[config.mk]
export PLATFORM = asap7
export DESIGN_NAME = mem_handshake_ctrl
export DESIGN_NICKNAME = d
export VERILOG_FILES = /design/src/rtl/mem_handshake_ctrl_pkg.sv /design/src/rtl/mem_handshake_ctrl_wait.sv /design/src/rtl/mem_handshake_ctrl.sv
export SDC_FILE = /design/constraint.sdc
export NUM_CORES = 1
export LEC_CHECK = 0
export BUFFER_PORTS_ARGS = -buffer_cell BUFx3_ASAP7_75t_R
export CAP_MARGIN = 0
export CELL_PAD_IN_SITES_DETAIL_PLACEMENT = 1
export CELL_PAD_IN_SITES_GLOBAL_PLACEMENT = 1
export CORE_MARGIN = 0.75
export CORE_UTILIZATION = 42
export CORNER = WC
export CTS_BUF_LIST = BUFx16f_ASAP7_75t_R
export DETAILED_ROUTE_END_ITERATION = 10
export GPL_TIMING_DRIVEN = 0
export PLACE_DENSITY_LB_ADDON = 0.1
export SKIP_LAST_GASP = 1
export SYNTH_ARGS = -nofsm -noshare
export SYNTH_HDL_FRONTEND = slang
export SYNTH_HIERARCHICAL = 1
export SYNTH_MINIMUM_KEEP_SIZE = 0
export SYNTH_SLANG_ARGS = --single-unit
[constraint.sdc]
# times in ps, capacitances in fF
create_clock -name clk -period 505 [get_ports clk]
set_input_delay 0 -clock clk [delete_from_list [all_inputs] [get_ports clk]]
set_output_delay 0 -clock clk [all_outputs]
set_load 5 [all_outputs]
[src/rtl/mem_handshake_ctrl_pkg.sv]
// mem_handshake_ctrl_pkg
//   Shared definitions for the memory handshake sequencer: transfer size
//   encodings, R/W polarity, FSM state type and small beat helpers.
package mem_handshake_ctrl_pkg;

  localparam logic [1:0] SZ_BYTE = 2'b00;
  localparam logic [1:0] SZ_HALF = 2'b01;
  localparam logic [1:0] SZ_WORD = 2'b10;  // 2'b11 is reserved and handled as a word

  localparam logic RW_READ = 1'b1;

  typedef enum logic [1:0] {
    ST_IDLE,
    ST_ISSUE,
    ST_WAIT,
    ST_DONE
  } state_t;

  // Index of the final beat for a transfer size (beats - 1).
  function automatic logic [1:0] last_beat_of(input logic [1:0] size);
    case (size)
      SZ_BYTE: return 2'd0;
      SZ_HALF: return 2'd1;
      default: return 2'd3;
    endcase
  endfunction

  // Byte lane of a 32-bit word, lane 0 = bits [7:0].
  function automatic logic [7:0] byte_sel(input logic [31:0] word, input logic [1:0] lane);
    case (lane)
      2'd0:    return word[7:0];
      2'd1:    return word[15:8];
      2'd2:    return word[23:16];
      default: return word[31:24];
    endcase
  endfunction

endpackage

[src/rtl/mem_handshake_ctrl_wait.sv]
// mem_wait_counter
//   Loadable down-counter used to time the RAM read latency of each beat.
//   Ports:
//     clk, reset      clock, asynchronous active-low reset
//     load, load_val  load the count (takes priority over dec)
//     dec             decrement, saturating at zero
//     zero            count is zero (decoded from the register)
module mem_wait_counter #(
  parameter int W = 3
) (
  input  logic         clk,
  input  logic         reset,
  input  logic         load,
  input  logic [W-1:0] load_val,
  input  logic         dec,
  output logic         zero
);

  logic [W-1:0] count;

  // NOTE: sequential state is assigned with <= so every flop samples the
  // pre-edge values of the others; blocking here would create order races.
  always_ff @(posedge clk or negedge reset) begin
    if (!reset) begin
      count <= '0;
    end else if (load) begin
      count <= load_val;
    end else if (dec && (count != '0)) begin
      count <= count - 1'b1;
    end
  end

  assign zero = (count == '0);

endmodule

[src/rtl/mem_handshake_ctrl.sv]
// mem_handshake_ctrl
//   Sequencer between the microprogrammed control unit and a byte-wide
//   synchronous data RAM. A request qualified by mov is split into
//   big-endian byte beats (beat 0 = most significant byte) and completion
//   is returned on moc with a four-phase handshake.
//   Ports:
//     clk, reset        clock, asynchronous active-low reset
//     mov, rw, size     request valid, 1=read/0=write, 00 byte/01 half/1x word
//     addr, wdata       byte address (MAR) and write data (MDR)
//     moc, rdata, busy  completion, read result (zero-extended), not-idle
//     ram_en, ram_we    one-cycle beat strobe and its write enable
//     ram_addr          beat address
//     ram_wdata         beat write byte
//     ram_rdata         read byte, valid WAIT_CYCLES cycles after ram_en
module mem_handshake_ctrl
  import mem_handshake_ctrl_pkg::*;
#(
  parameter int ADDR_W      = 8,
  parameter int WAIT_CYCLES = 1
) (
  input  logic              clk,
  input  logic              reset,
  input  logic              mov,
  input  logic              rw,
  input  logic [1:0]        size,
  input  logic [ADDR_W-1:0] addr,
  input  logic [31:0]       wdata,
  output logic              moc,
  output logic [31:0]       rdata,
  output logic              busy,
  output logic              ram_en,
  output logic              ram_we,
  output logic [ADDR_W-1:0] ram_addr,
  output logic [7:0]        ram_wdata,
  input  logic [7:0]        ram_rdata
);

  state_t            state;
  logic              rw_q;
  logic [1:0]        last_beat_q;
  logic [1:0]        beat_q;
  logic [1:0]        next_beat;
  logic [ADDR_W-1:0] base_q;
  logic [ADDR_W-1:0] aligned_addr;
  logic [31:0]       wdata_q;
  logic [23:0]       asm_q;
  logic              wait_zero;

  // NOTE: every always_comb output gets a default first so no path leaves
  // it unassigned, which would otherwise infer a latch.
  always_comb begin
    aligned_addr = addr;
    if (size == SZ_HALF) begin
      aligned_addr[0] = 1'b0;
    end else if (size != SZ_BYTE) begin
      aligned_addr[1:0] = 2'b00;
    end
  end

  assign next_beat = beat_q + 2'd1;

  // The counter is loaded while in ISSUE with the number of WAIT cycles
  // still to follow the first one, so zero marks the last WAIT cycle.
  mem_wait_counter #(
    .W(3)
  ) u_wait (
    .clk      (clk),
    .reset    (reset),
    .load     (state == ST_ISSUE),
    .load_val (3'(WAIT_CYCLES - 1)),
    .dec      (state == ST_WAIT),
    .zero     (wait_zero)
  );

  // NOTE: the latched request and assembly registers are reset as well so
  // that outputs are deterministic out of reset; they are a few flops only.
  always_ff @(posedge clk or negedge reset) begin
    if (!reset) begin
      state       <= ST_IDLE;
      rw_q        <= RW_READ;
      last_beat_q <= 2'd0;
      beat_q      <= 2'd0;
      base_q      <= '0;
      wdata_q     <= '0;
      asm_q       <= '0;
      moc         <= 1'b0;
      busy        <= 1'b0;
      rdata       <= '0;
      ram_en      <= 1'b0;
      ram_we      <= 1'b0;
      ram_addr    <= '0;
      ram_wdata   <= '0;
    end else begin
      // Beat strobe lasts exactly the ISSUE cycle.
      ram_en <= 1'b0;
      ram_we <= 1'b0;
      case (state)
        ST_IDLE: begin
          if (mov) begin
            rw_q        <= rw;
            last_beat_q <= last_beat_of(size);
            beat_q      <= 2'd0;
            base_q      <= aligned_addr;
            wdata_q     <= wdata;
            asm_q       <= '0;
            busy        <= 1'b1;
            ram_en      <= 1'b1;
            ram_we      <= (rw != RW_READ);
            ram_addr    <= aligned_addr;
            ram_wdata   <= byte_sel(wdata, last_beat_of(size));
            state       <= ST_ISSUE;
          end
        end
        ST_ISSUE: begin
          state <= ST_WAIT;
        end
        ST_WAIT: begin
          if (wait_zero) begin
            if (rw_q == RW_READ) begin
              asm_q <= {asm_q[15:0], ram_rdata};
            end
            if (beat_q == last_beat_q) begin
              // Assembly register starts at zero, giving zero extension.
              if (rw_q == RW_READ) begin
                rdata <= {asm_q, ram_rdata};
              end
              moc   <= 1'b1;
              state <= ST_DONE;
            end else begin
              beat_q    <= next_beat;
              ram_en    <= 1'b1;
              ram_we    <= (rw_q != RW_READ);
              ram_addr  <= base_q + ADDR_W'(next_beat);
              ram_wdata <= byte_sel(wdata_q, last_beat_q - next_beat);
              state     <= ST_ISSUE;
            end
          end
        end
        ST_DONE: begin
          if (!mov) begin
            moc   <= 1'b0;
            busy  <= 1'b0;
            state <= ST_IDLE;
          end
        end
        default: state <= ST_IDLE;
      endcase
    end
  end

endmodule

======== Word-level counts from Yosys, hierarchy flattened ========
Index checks and enable logic that the tools add are counted.
operators by class
  $add $sub $neg .......................... 4
  equality and inequality tests ........... 15
  reduce and logical (&&, ||, !) cells .... 19
  mux-type cells .......................... 45
  bitwise gates (word level) .............. 2
operators with widths
  kind                                                  count
  two-way mux 24 bit                                    3
  two-way mux 8 bit                                     6
  case mux 24 bit (2 select lines)                      1
  case mux 8 bit (3 select lines)                       2
  case mux 8 bit (2 select lines)                       2
  two-way mux 2 bit                                     10
  AND reduction 4 bit                                   4
  two-way mux 1 bit                                     12
  != test 2 bit (second input constant)                 6
  nonzero test 2 bit                                    5
  adder 8 x 2 -> 8 bit                                  1
  equality test 2 x 1 -> 1 bit (second input constant)  4
  equality test 2 bit (second input constant)           4
  zero test 2 bit                                       4
  case mux 1 bit (2 select lines)                       4
  case mux 2 bit (2 select lines)                       2
  case mux 2 bit (4 select lines)                       1
  two-way mux 3 bit                                     2
  AND reduction 3 bit                                   2
  zero test 3 bit                                       1
  nonzero test 3 bit                                    1
  subtractor 3 x 1 -> 3 bit (second input constant)     1
  adder 2 x 1 -> 2 bit (second input constant)          1
  equality test 2 bit                                   1
  other kinds (4)                                       5
storage, ports and cells
  register bits ........................... 126
  word-level logic and storage cells ...... 100

======== Longest topological paths before layout ========
Gate-level depths: netlist (run 1).
  word-level depth ........................ 8
  gate-level depth with buffers ........... 9

======== By module ========
Netlist (run 1), hierarchy kept.
modules (own cells, without submodules)
  module              area each (µm²)  cells an instance  sequential area each (µm²)  times used
  mem_handshake_ctrl  89.667           617                46.627                      1
  mem_wait_counter    2.537            18                 1.137                       1

======== Worst setup path after synthesis (run 1) ========
No wires, ideal clock.
  kind .................................... register to register
  start point ............................. register beat_q[0]
  end point ............................... register ram_addr[6]
  data arrival time ....................... 504.3 ps
  stages on the path, launching flop included .. 9
  library setup time ...................... 39.6 ps
  slack ................................... -38.9 ps
  buffers on the path ..................... 1
  required time ........................... 465.4 ps
  cell sequence ........................... DFFASRHQNx1 -> BUFx2 -> XNOR2x2 -> FAx1 -> INVx1 -> OR5x1 -> XNOR2x2 -> OA211x2 -> AOI21x1
on the way
  longest elaborated chain between the ends .. 5
RTL lines
  what                             RTL line                   source
  start, declared                  mem_handshake_ctrl.sv:41   logic [1:0] beat_q;
  start signal, assigned           mem_handshake_ctrl.sv:130  beat_q <= next_beat;
  adder 2 x 1 -> 2 bit             mem_handshake_ctrl.sv:60   assign next_beat = beat_q + 2'd1;
  adder 8 x 2 -> 8 bit             mem_handshake_ctrl.sv:133  ram_addr <= base_q + ADDR_W'(next_beat);
  two-way mux 8 bit                mem_handshake_ctrl.sv:122  if (beat_q == last_beat_q) begin
  two-way mux 8 bit                mem_handshake_ctrl.sv:118  if (wait_zero) begin
  case mux 8 bit (2 select lines)  mem_handshake_ctrl.sv:97   case (state)
  end signal, assigned             mem_handshake_ctrl.sv:109  ram_addr <= aligned_addr;
  end signal, assigned             mem_handshake_ctrl.sv:133
  end, declared                    mem_handshake_ctrl.sv:33   output logic [ADDR_W-1:0] ram_addr,
Several ways; a longest one is shown, not always the timed one. The select of a mux whose other input is x is not followed.
A chain may end at the register's enable or synchronous reset.

======== Final worst setup path (run 1) ========
Ends and elaborated chain as after synthesis.

==> metrics.yaml, run 1 <==
end_kind: "flop"
slew_violations: 0
slew_headroom: 0.252
ys_ff_latch: 126
htree_levels: 4
maxCapViolCount: 0
final_cell_mix: "BUFx2, DFFASRHQNx1, TIEHIx1, BUFx3, INVx1"
post_drt_wl_per_cell_um: 2.06
timing.rr.start: "beat_q[0]"
cts_tree: "built"
crit_type: "flop to flop"
grt_max_degree: 55
dp_hpwl_um: 1620
wirelength_um: 2400
vias_per_cell: 6.34
fin_skew_ps: 13.7
cp.required_ps: 549
rsz0062_at_grt: "true"
hold_slack_ps: 3.98
fillCellCount: 1643
cp_data_arrival_time_ps: 548
port_buffers: 103
vdd_drop_max_uv: 4610
drive_gt1_frac: 0.414
grt_pass1_vias: 7542
synth_area_per_cell_sq_um: 0.145
drc_errors: 0
cp_max_fo: 5
io_pins: 106
die_w_um: 16.3
die_area_sq_um: 266
min_period_over_period: 0.997
stdcell_count: 1163
p_per_area_mw_per_mm2: 10700
finalPower_mw: 1.38
clk_latency_ps: 87
clock-sinks: 126
cts-root-buf: "BUFx16f"
syn_to_final_growth_pct: 40.1
drtAntennaViolNets: 0
holdCritStartpoint: "ram_rdata[0]"
ys_warn_count: 33
rows: 54
placeableCoreArea_sq_um: 216
die_height_um: 16.3
hold_viol: 0
clk_pin_slew_ps: 16
leakage_nw: 1370
syn_area_sq_um: 92.2
grt_usage: 0.112
initial_utilization: 0.427
setup_viol: 0
seq_area_frac_synth: 0.518
dp.cells: 974
async_flop_share: 1.00
cts.path.max_buffers: 2
grt_pass1_wl_um: 3760
vias: 7368
outcome: "finished clean"
numCtsBuffers: 17
tns_ps: 0
place_congestion: 0.533
min_period_ps: 504
nNetsFinal: 1097
worst_pin_slew_ps: 239
grt.overflow.total: 0
critPathLaunchType: "flop"
layout_commonest_cell: "BUFx2"
dr.pass1.iters: 4
hp-class: "input pin to flop"
diodes: 0
synth.distinct_cells: 33
fin_util: 0.599
cp-startpoint: "beat_q[0]"
drtIter0Drc: 175
ys.flop_type: "DFFASRHQNx1"
fmax_mhz: 1990
syn_inst: 635
critical path: stages, from the launching register on:
cell and delay, ps:
DFFASRHQNx1 100, BUFx6f 36, XNOR2x2 56, FAx1 48, INVx1 46, OR5x1 69, XNOR2x2 42, OA211x2 51
AOI21x1 20
cell usage after synthesis, types with 2 or more instances:
| cell | number | area (sq um) |
|---|---|---|
| OAI22x1 | 10 | 1.46 |
| OA211x2 | 24 | 2.80 |
| AND4x1 | 3 | 0.306 |
| INVx3 | 2 | 0.146 |
| BUFx6f | 2 | 0.292 |
| OR4x1 | 5 | 0.510 |
| AND2x2 | 15 | 1.31 |
| AND5x1 | 2 | 0.233 |
| AOI21x1 | 9 | 1.05 |
| XOR2x2 | 3 | 0.481 |
| OAI21x1 | 20 | 2.33 |
| OR3x1 | 37 | 3.24 |
| DFFASRHQNx1 | 126 | 47.8 |
| BUFx3 | 5 | 0.437 |
| OR2x2 | 6 | 0.525 |
| TIEHIx1 | 2 | 0.0875 |
| OA21x2 | 40 | 4.08 |
| AND3x1 | 19 | 1.66 |
| BUFx2 | 31 | 2.26 |
| NAND2x1 | 44 | 3.85 |
| XNOR2x2 | 8 | 1.28 |
| NOR2x1 | 40 | 3.50 |
| AO21x1 | 81 | 7.09 |
| INVx1 | 90 | 3.94 |
| OA222x2 | 3 | 0.525 |
cell families (layout without fill, tap and decap cells):
family	after synthesis	count (layout)	share of synthesized area
other	3	129	0.00142
buffers and inverters	131	425	0.0776
AO/OA/AOI/OAI	190	190	0.215
adder cells (fa/ha/maj)	1	1	0.00221
XOR/XNOR	11	11	0.0191
flip-flops	126	126	0.518
AND/OR/NAND/NOR	173	173	0.167
layer usage:
metal / up-vias / share of wire / wire (um) / track usage
M7: - / 0 / 0 / 0
M6: 0 / 0 / 0 / 0
M5: 0 / 0.019 / 46 / 0.0240
M4: 64 / 0.063 / 151 / 0.0257
M3: 352 / 0.57 / 1370 / 0.267
M2: 4168 / 0.35 / 829 / 0.226
M1: 2784 / - / - / -
state kept, by name, summed over array words and instances (netlist names), 3 cells and up:
| name | flops |
|---|---|
| rdata | 32 |
| u_wait/count | 3 |
| ram_wdata | 8 |
| ram_addr | 8 |
| wdata_q | 32 |
| base_q | 8 |
| asm_q | 24 |
path summary, 6_finish.rpt:
kind,endpoint,slack (ps),cells after the start
worst max-delay path,ram_addr[6],1,8
worst min-delay path,rdata[0],4,4
worst max register to register,ram_addr[6],1,8
worst min register to register,ram_addr[3],84,1
max in group asynchronous,asm_q[23],385,5
min in group asynchronous,base_q[4],10,5
per-stage QoR:
stage / setup WS, ps / instance area, sq um
final: 1.34 / 129
after global routing: -7.80 / 129
after CTS: 2.20 / 128
after detailed placement: -29.7 / 111
after global placement: -30.2 / 110
after floorplan: -4.29 / 97.8
layout make-up:
class / count / area (sq um) / share of cell area
Sequential cell: 126 / 47.8 / 0.370
Tie cell: 129 / 5.64 / 0.0437
Tap cell: 108 / 3.15 / 0.0244
Timing Repair Buffer: 262 / 21.3 / 0.165
Clock buffer: 17 / 5.45 / 0.0422
Buffer: 38 / 3.08 / 0.0238
Clock inverter: 15 / 1.40 / 0.0108
Inverter: 93 / 4.18 / 0.0324
Multi-Input combinational cell: 375 / 37.1 / 0.288
where the power goes:
group,switching [mW],leakage [nW],total (mW),internal [mW]
Combinational,0.337,952,0.648,0.311
Sequential,0.0757,278,0.431,0.355
Clock,0.114,138,0.304,0.190
Total,0.527,1370,1.38,0.856
what timing repair did:
action                                  in CTS  in global routing
pin swaps                                    1                  1
gates resized for setup                      0                  2
hold buffers                               138                 10
hold endpoints to repair                   166                 10
setup buffers                                5                  4
endpoints found under the setup margin       4                 13
(Power assumes the default switching activity.)
==> run 2, diff against run 1 <==
- CORE_UTILIZATION: 42 -> 47
- clock period: 505 -> 570 ps (I/O delays scaled with it)
==> metrics.yaml, run 2 (synthesis results as in run 1) <==
drtIter0Drc: 176  # +0.57%
placeableCoreArea_sq_um: 193  # -11%
r2r_end: "ram_addr[6]"
die_area_sq_um: 240  # -9.7%
layout_commonest_cell: "BUFx2"
htree_levels: 4  # unchanged
clock-sinks: 126  # unchanged
rows: 51  # -5.6%
slew_violations: 0  # unchanged
hp-class: "input pin to flop"
fillCellCount: 1510  # -8.1%
worstSetupEndpoint: "ram_addr[6]"
dp_hpwl_um: 1580  # -2.2%
post_drt_wl_per_cell_um: 2.10  # +1.9%
leakage_nw: 1330  # -2.9%
grt_pass1_vias: 7363  # -2.4%
wirelength_um: 2360  # -1.8%
outcome: "finished clean"
regArea_sq_um: 47.8  # unchanged
cp.required_ps: 612  # +63 ps
die_height_um: 15.5  # -5.0%
cts_tree: "built"
critPathLaunchType: "flop"
worst_pin_slew_ps: 192  # -47.0 ps
final_cell_mix: "BUFx2, DFFASRHQNx1, TIEHIx1, BUFx3, INVx1"
gr-usage-m4: 0.0256  # -0.000162
r2r_slack_ps: 16  # +15 ps
use_m3: 0.284  # +0.0175
drtAntennaViolNets: 0  # unchanged
grt_max_degree: 58  # +5.5%
dr.pass1.iters: 4  # unchanged
cp_data_arrival_time_ps: 596  # +48 ps
fin_skew_ps: 7.52  # -6.13 ps
clk_pin_slew_ps: 17  # about the same
dp.cells: 968  # -0.62%
stdcell_count: 1121  # -3.6%
die_w_um: 15.5  # -5.0%
cts.path.max_buffers: 2  # unchanged
slew_headroom: 0.399  # +0.147
cp-startpoint: "beat_q[0]"
initial_utilization: 0.479  # +0.0514
tns_ps: 0  # unchanged
vias_per_cell: 6.63  # +4.6%
worstRegToRegCells: 8  # unchanged
grt_pass1_wl_um: 3720  # -0.88%
vdd_drop_max_uv: 4010  # -13%
port_buffers: 103  # unchanged
drc_errors: 0  # unchanged
grt.overflow.total: 0  # unchanged
end_kind: "flop"
io_pins: 106  # unchanged
drive_gt1_frac: 0.393  # -0.0217
grt_usage: 0.122  # +0.00962
numCtsBuffers: 17  # unchanged
hold_viol: 0  # unchanged
maxCapViolCount: 0  # unchanged
setup_viol: 0  # unchanged
m2_usage: 0.245  # +0.0190
holdPathStages: 4  # unchanged
min_period_ps: 554  # +50.4 ps
multi_input_area_sq_um: 37.1  # unchanged
grt_busiest_layer: "M3"
crit_type: "flop to flop"
syn_to_final_growth_pct: 37.0
place_congestion: 0.560  # +5.2%
cts-root-buf: "BUFx16f"
cp_max_fo: 10  # +5
timing.rr.start: "beat_q[0]"
fmax_mhz: 1800  # -9.1%
min_period_over_period: 0.972  # -0.0254
nNetsFinal: 1061  # -3.3%
vias: 7430  # +0.84%
largestRegisters: "rdata (32), wdata_q (32), asm_q (24)"
p_per_area_mw_per_mm2: 9510  # -11%
clk_latency_ps: 83  # -5 ps
diodes: 0  # unchanged
## run 2: routing by layer
layer | routed length (um) | share of wire
M2 | 786 | 0.33
M3 | 1320 | 0.56
M4 | 183 | 0.078
M5 | 71 | 0.030
M6 | 0 | 0
M7 | 0 | 0
## run 2: layout make-up
| class | count | area share |
|---|---|---|
| clock inverter | 15 | 0.0111 |
| multi-input combinational | 375 | 0.294 |
| timing repair buffer | 226 | 0.149 |
| tie | 129 | 0.0447 |
| inverter | 93 | 0.0330 |
| tap | 102 | 0.0235 |
| sequential | 126 | 0.378 |
| clock buffer | 17 | 0.0432 |
| buffer | 38 | 0.0238 |
## run 2: how the worst min path moves through the flow
stage / to / slack (ps) / start
CTS: wdata_q[0] / 0.06 / wdata[0]
floorplan: rw_q / -43 / reset
global placement: ram_we / 20 / rw
global route: rdata[4] / 0.7 / ram_rdata[4]
detailed placement: rdata[26] / 6 / reset
finish: wdata_q[14] / 2 / wdata[14]
## run 2: worst max-delay path, stage by stage (launching register included)
cell	delay, ps
DFFASRHQNx1	103
BUFx3	58
XNOR2x2	65
FAx1	49
INVx1	46
OR5x1	80
XNOR2x2	42
OA211x2	51
AOI21x1	20
## run 2: timing repair
item / in CTS / in global routing
resized for setup: 1 / 0
setup buffers: 0 / 3
endpoints found under the setup margin: 1 / 2
hold buffers: 118 / 0
hold endpoints to repair: 203 / 0
## run 2: where the power goes
group          internal (mW)  switching, mW
Clock                  0.168          0.101
Sequential             0.315         0.0685
Combinational          0.256          0.291
## run 2: metrics by stage
stage / instance area [sq um] / util / setup slack, ps / hold WS [ps] / total power, mW
after floorplan: 97.7 / - / 26.1 / -42.8 / 0.778
after global placement: 110 / 0.570 / -4.62 / 20.0 / 0.893
after detailed placement: 111 / 0.574 / -6.79 / 6.13 / 0.905
after CTS: 126 / 0.655 / 3.62 / 0.0551 / 1.20
after global routing: 126 / 0.656 / -1.19 / 0.745 / 1.24
final: 126 / 0.656 / 16.0 / 1.79 / 1.20
==> run 3, diff against run 2 <==
- clock period: 570 -> 552 ps (I/O delays scaled with it)
==> metrics.yaml, run 3 (synthesis results as in run 1) <==
outcome: "finished clean"
grt_max_degree: 58  # unchanged
dpl-instance-area_sq_um: 111  # unchanged
rows: 51  # unchanged
p_int_uw: 764  # +3.5%
worst_pin_slew_ps: 191  # -1.11 ps
critPathLaunchType: "flop"
syn_to_final_growth_pct: 37.1
drtAntennaViolNets: 0  # unchanged
cts.path.max_buffers: 2  # unchanged
min_period_ps: 524  # -30.4 ps
diodes: 0  # unchanged
seqPwrFrac: 0.318  # about the same
crit_type: "flop to flop"
largestRegisters: "rdata (32), wdata_q (32), asm_q (24)"
hold_viol: 0  # unchanged
grt_pass1_vias: 7412  # +0.67%
leakage_nw: 1330  # +0.28%
clk_latency_ps: 81  # about the same
dp_hpwl_um: 1580  # unchanged
vias: 7435  # +0.067%
dr.pass1.iters: 3  # -1
grt.overflow.total: 0  # unchanged
die_height_um: 15.5  # unchanged
worstRegToRegCells: 10  # +2
p_per_area_mw_per_mm2: 9820  # +3.3%
grt_pass1_wl_um: 3750  # +0.78%
clk_pin_slew_ps: 16  # about the same
cpPeakStageDelay_ps: 93  # -10 ps
slowest_stage: "DFFASRHQNx1"
cp_data_arrival_time_ps: 566  # -30 ps
maxCapViolCount: 0  # unchanged
rsz0062_at_grt: "false"
clock-sinks: 126  # unchanged
placeableCoreArea_sq_um: 193  # unchanged
fillCellCount: 1516  # +0.40%
cts_tree: "built"
drive_gt1_frac: 0.393  # +0.000596
place_congestion: 0.560  # unchanged
hp-class: "input pin to flop"
slew_headroom: 0.402  # +0.00348
fmax_mhz: 1910  # +5.8%
io_pins: 106  # unchanged
drtIter0Drc: 170  # -3.4%
post_drt_wl_per_cell_um: 2.11  # +0.46%
initial_utilization: 0.479  # unchanged
power_frac_clock: 0.224  # about the same
holdPathStages: 4  # unchanged
end_kind: "flop"
wirelength_um: 2370  # +0.55%
numCtsBuffers: 17  # unchanged
fin_area_sq_um: 126  # +0.10%
dp.cells: 968  # unchanged
cts-root-buf: "BUFx16f"
grt_usage: 0.123  # +0.000924
die_w_um: 15.5  # unchanged
die_area_sq_um: 240  # unchanged
setup_viol: 0  # unchanged
regArea_sq_um: 47.8  # unchanged
comb_power_share: 0.458  # about the same
htree_levels: 4  # unchanged
multi_input_area_sq_um: 37.1  # unchanged
cp.required_ps: 594  # -18 ps
slew_violations: 0  # unchanged
nNetsFinal: 1062  # +0.094%
fin_skew_ps: 7.03  # -0.485 ps
stdcell_count: 1122  # +0.089%
layout_commonest_cell: "BUFx2"
vias_per_cell: 6.63  # about the same
p_sw_frac: 0.383  # about the same
netSwitchingPower_uw: 476  # +3.4%
drc_errors: 0  # unchanged
vdd_drop_max_uv: 3680  # -8.1%
cp_cell_sequence: "BUFx3, INVx1, OR2x2, FAx1, INVx1, BUFx3, OR3x1, XNOR2x2, OA211x2, AOI21x1"
min_period_over_period: 0.949  # -0.0234
cp_max_fo: 4  # -6
port_buffers: 103  # unchanged
final_cell_mix: "BUFx2, DFFASRHQNx1, TIEHIx1, BUFx3, INVx1"
[run 3: per-stage QoR]
step | worst slack, ps | setup TNS (ps) | util | hold slack [ps] | total power, mW
3_5_place_dp | -24.8 | -33.8 | 0.574 | 6.13 | 0.934
2_1_floorplan | 8.13 | 0 | - | -42.8 | 0.803
3_3_place_gp | -22.6 | -30.7 | 0.570 | 20.0 | 0.923
5_1_grt | 8.60 | 0 | 0.657 | 0.745 | 1.28
4_1_cts | 23.6 | 0 | 0.656 | 0.0551 | 1.24
6_report | 28.4 | 0 | 0.657 | 1.62 | 1.24
[run 3: critical path, delay by kind of cell (launching register included)]
kind	cells	cell delay [ps]
buf+inv	4	145
flops	1	93
simple gates	2	92
compound gates	2	69
fa+ha+maj	1	43
xor+xnor	1	41
[run 3: layer usage]
| metal | global-route usage | vias to the layer above | routed length (um) |
|---|---|---|---|
| M2 | 0.246 | 4192 | 789 |
| M5 | 0.0348 | 0 | 68 |
| M7 | 0 | - | 0 |
| M6 | 0 | 0 | 0 |
| M3 | 0.287 | 451 | 1320 |
| M4 | 0.0264 | 78 | 188 |
| M1 | - | 2714 | - |
[run 3: power groups by stage]
stage          logic, mW  clock network (mW)  registers (mW)
6_report           0.569               0.278           0.396
4_1_cts            0.565               0.279           0.395
5_1_grt            0.593               0.287           0.402
3_3_place_gp       0.526                   0           0.396
3_5_place_dp       0.536                   0           0.398
2_1_floorplan      0.418                   0           0.385
[run 3: path summary, 6_finish.rpt]
kind,from,endpoint,slack (ps)
worst max-delay path,beat_q[0],ram_addr[7],28
worst min-delay path,ram_rdata[4],rdata[4],2
worst max register to register,beat_q[0],ram_addr[7],28
worst min register to register,ram_wdata[1],ram_wdata[1],83
max in group asynchronous,reset,wdata_q[21],445
min in group asynchronous,reset,rdata[21],15
[run 3: cell type report]
| cell class | instances | share of cell area |
|---|---|---|
| tap | 102 | 0.0235 |
| clock inverter | 15 | 0.0111 |
| tie | 129 | 0.0446 |
| inverter | 93 | 0.0330 |
| buffer | 38 | 0.0240 |
| multi-input combinational | 375 | 0.294 |
| clock buffer | 17 | 0.0431 |
| sequential | 126 | 0.378 |
| timing repair buffer | 227 | 0.149 |
[run 3: timing repair]
item / CTS / global route
gates cloned: 0 / 0
pin swaps: 0 / 1
hold endpoints to repair: 203 / 0
resized for setup: 1 / 1
setup endpoints to repair: 2 / 2
setup buffers: 3 / 1
hold buffers: 118 / 0
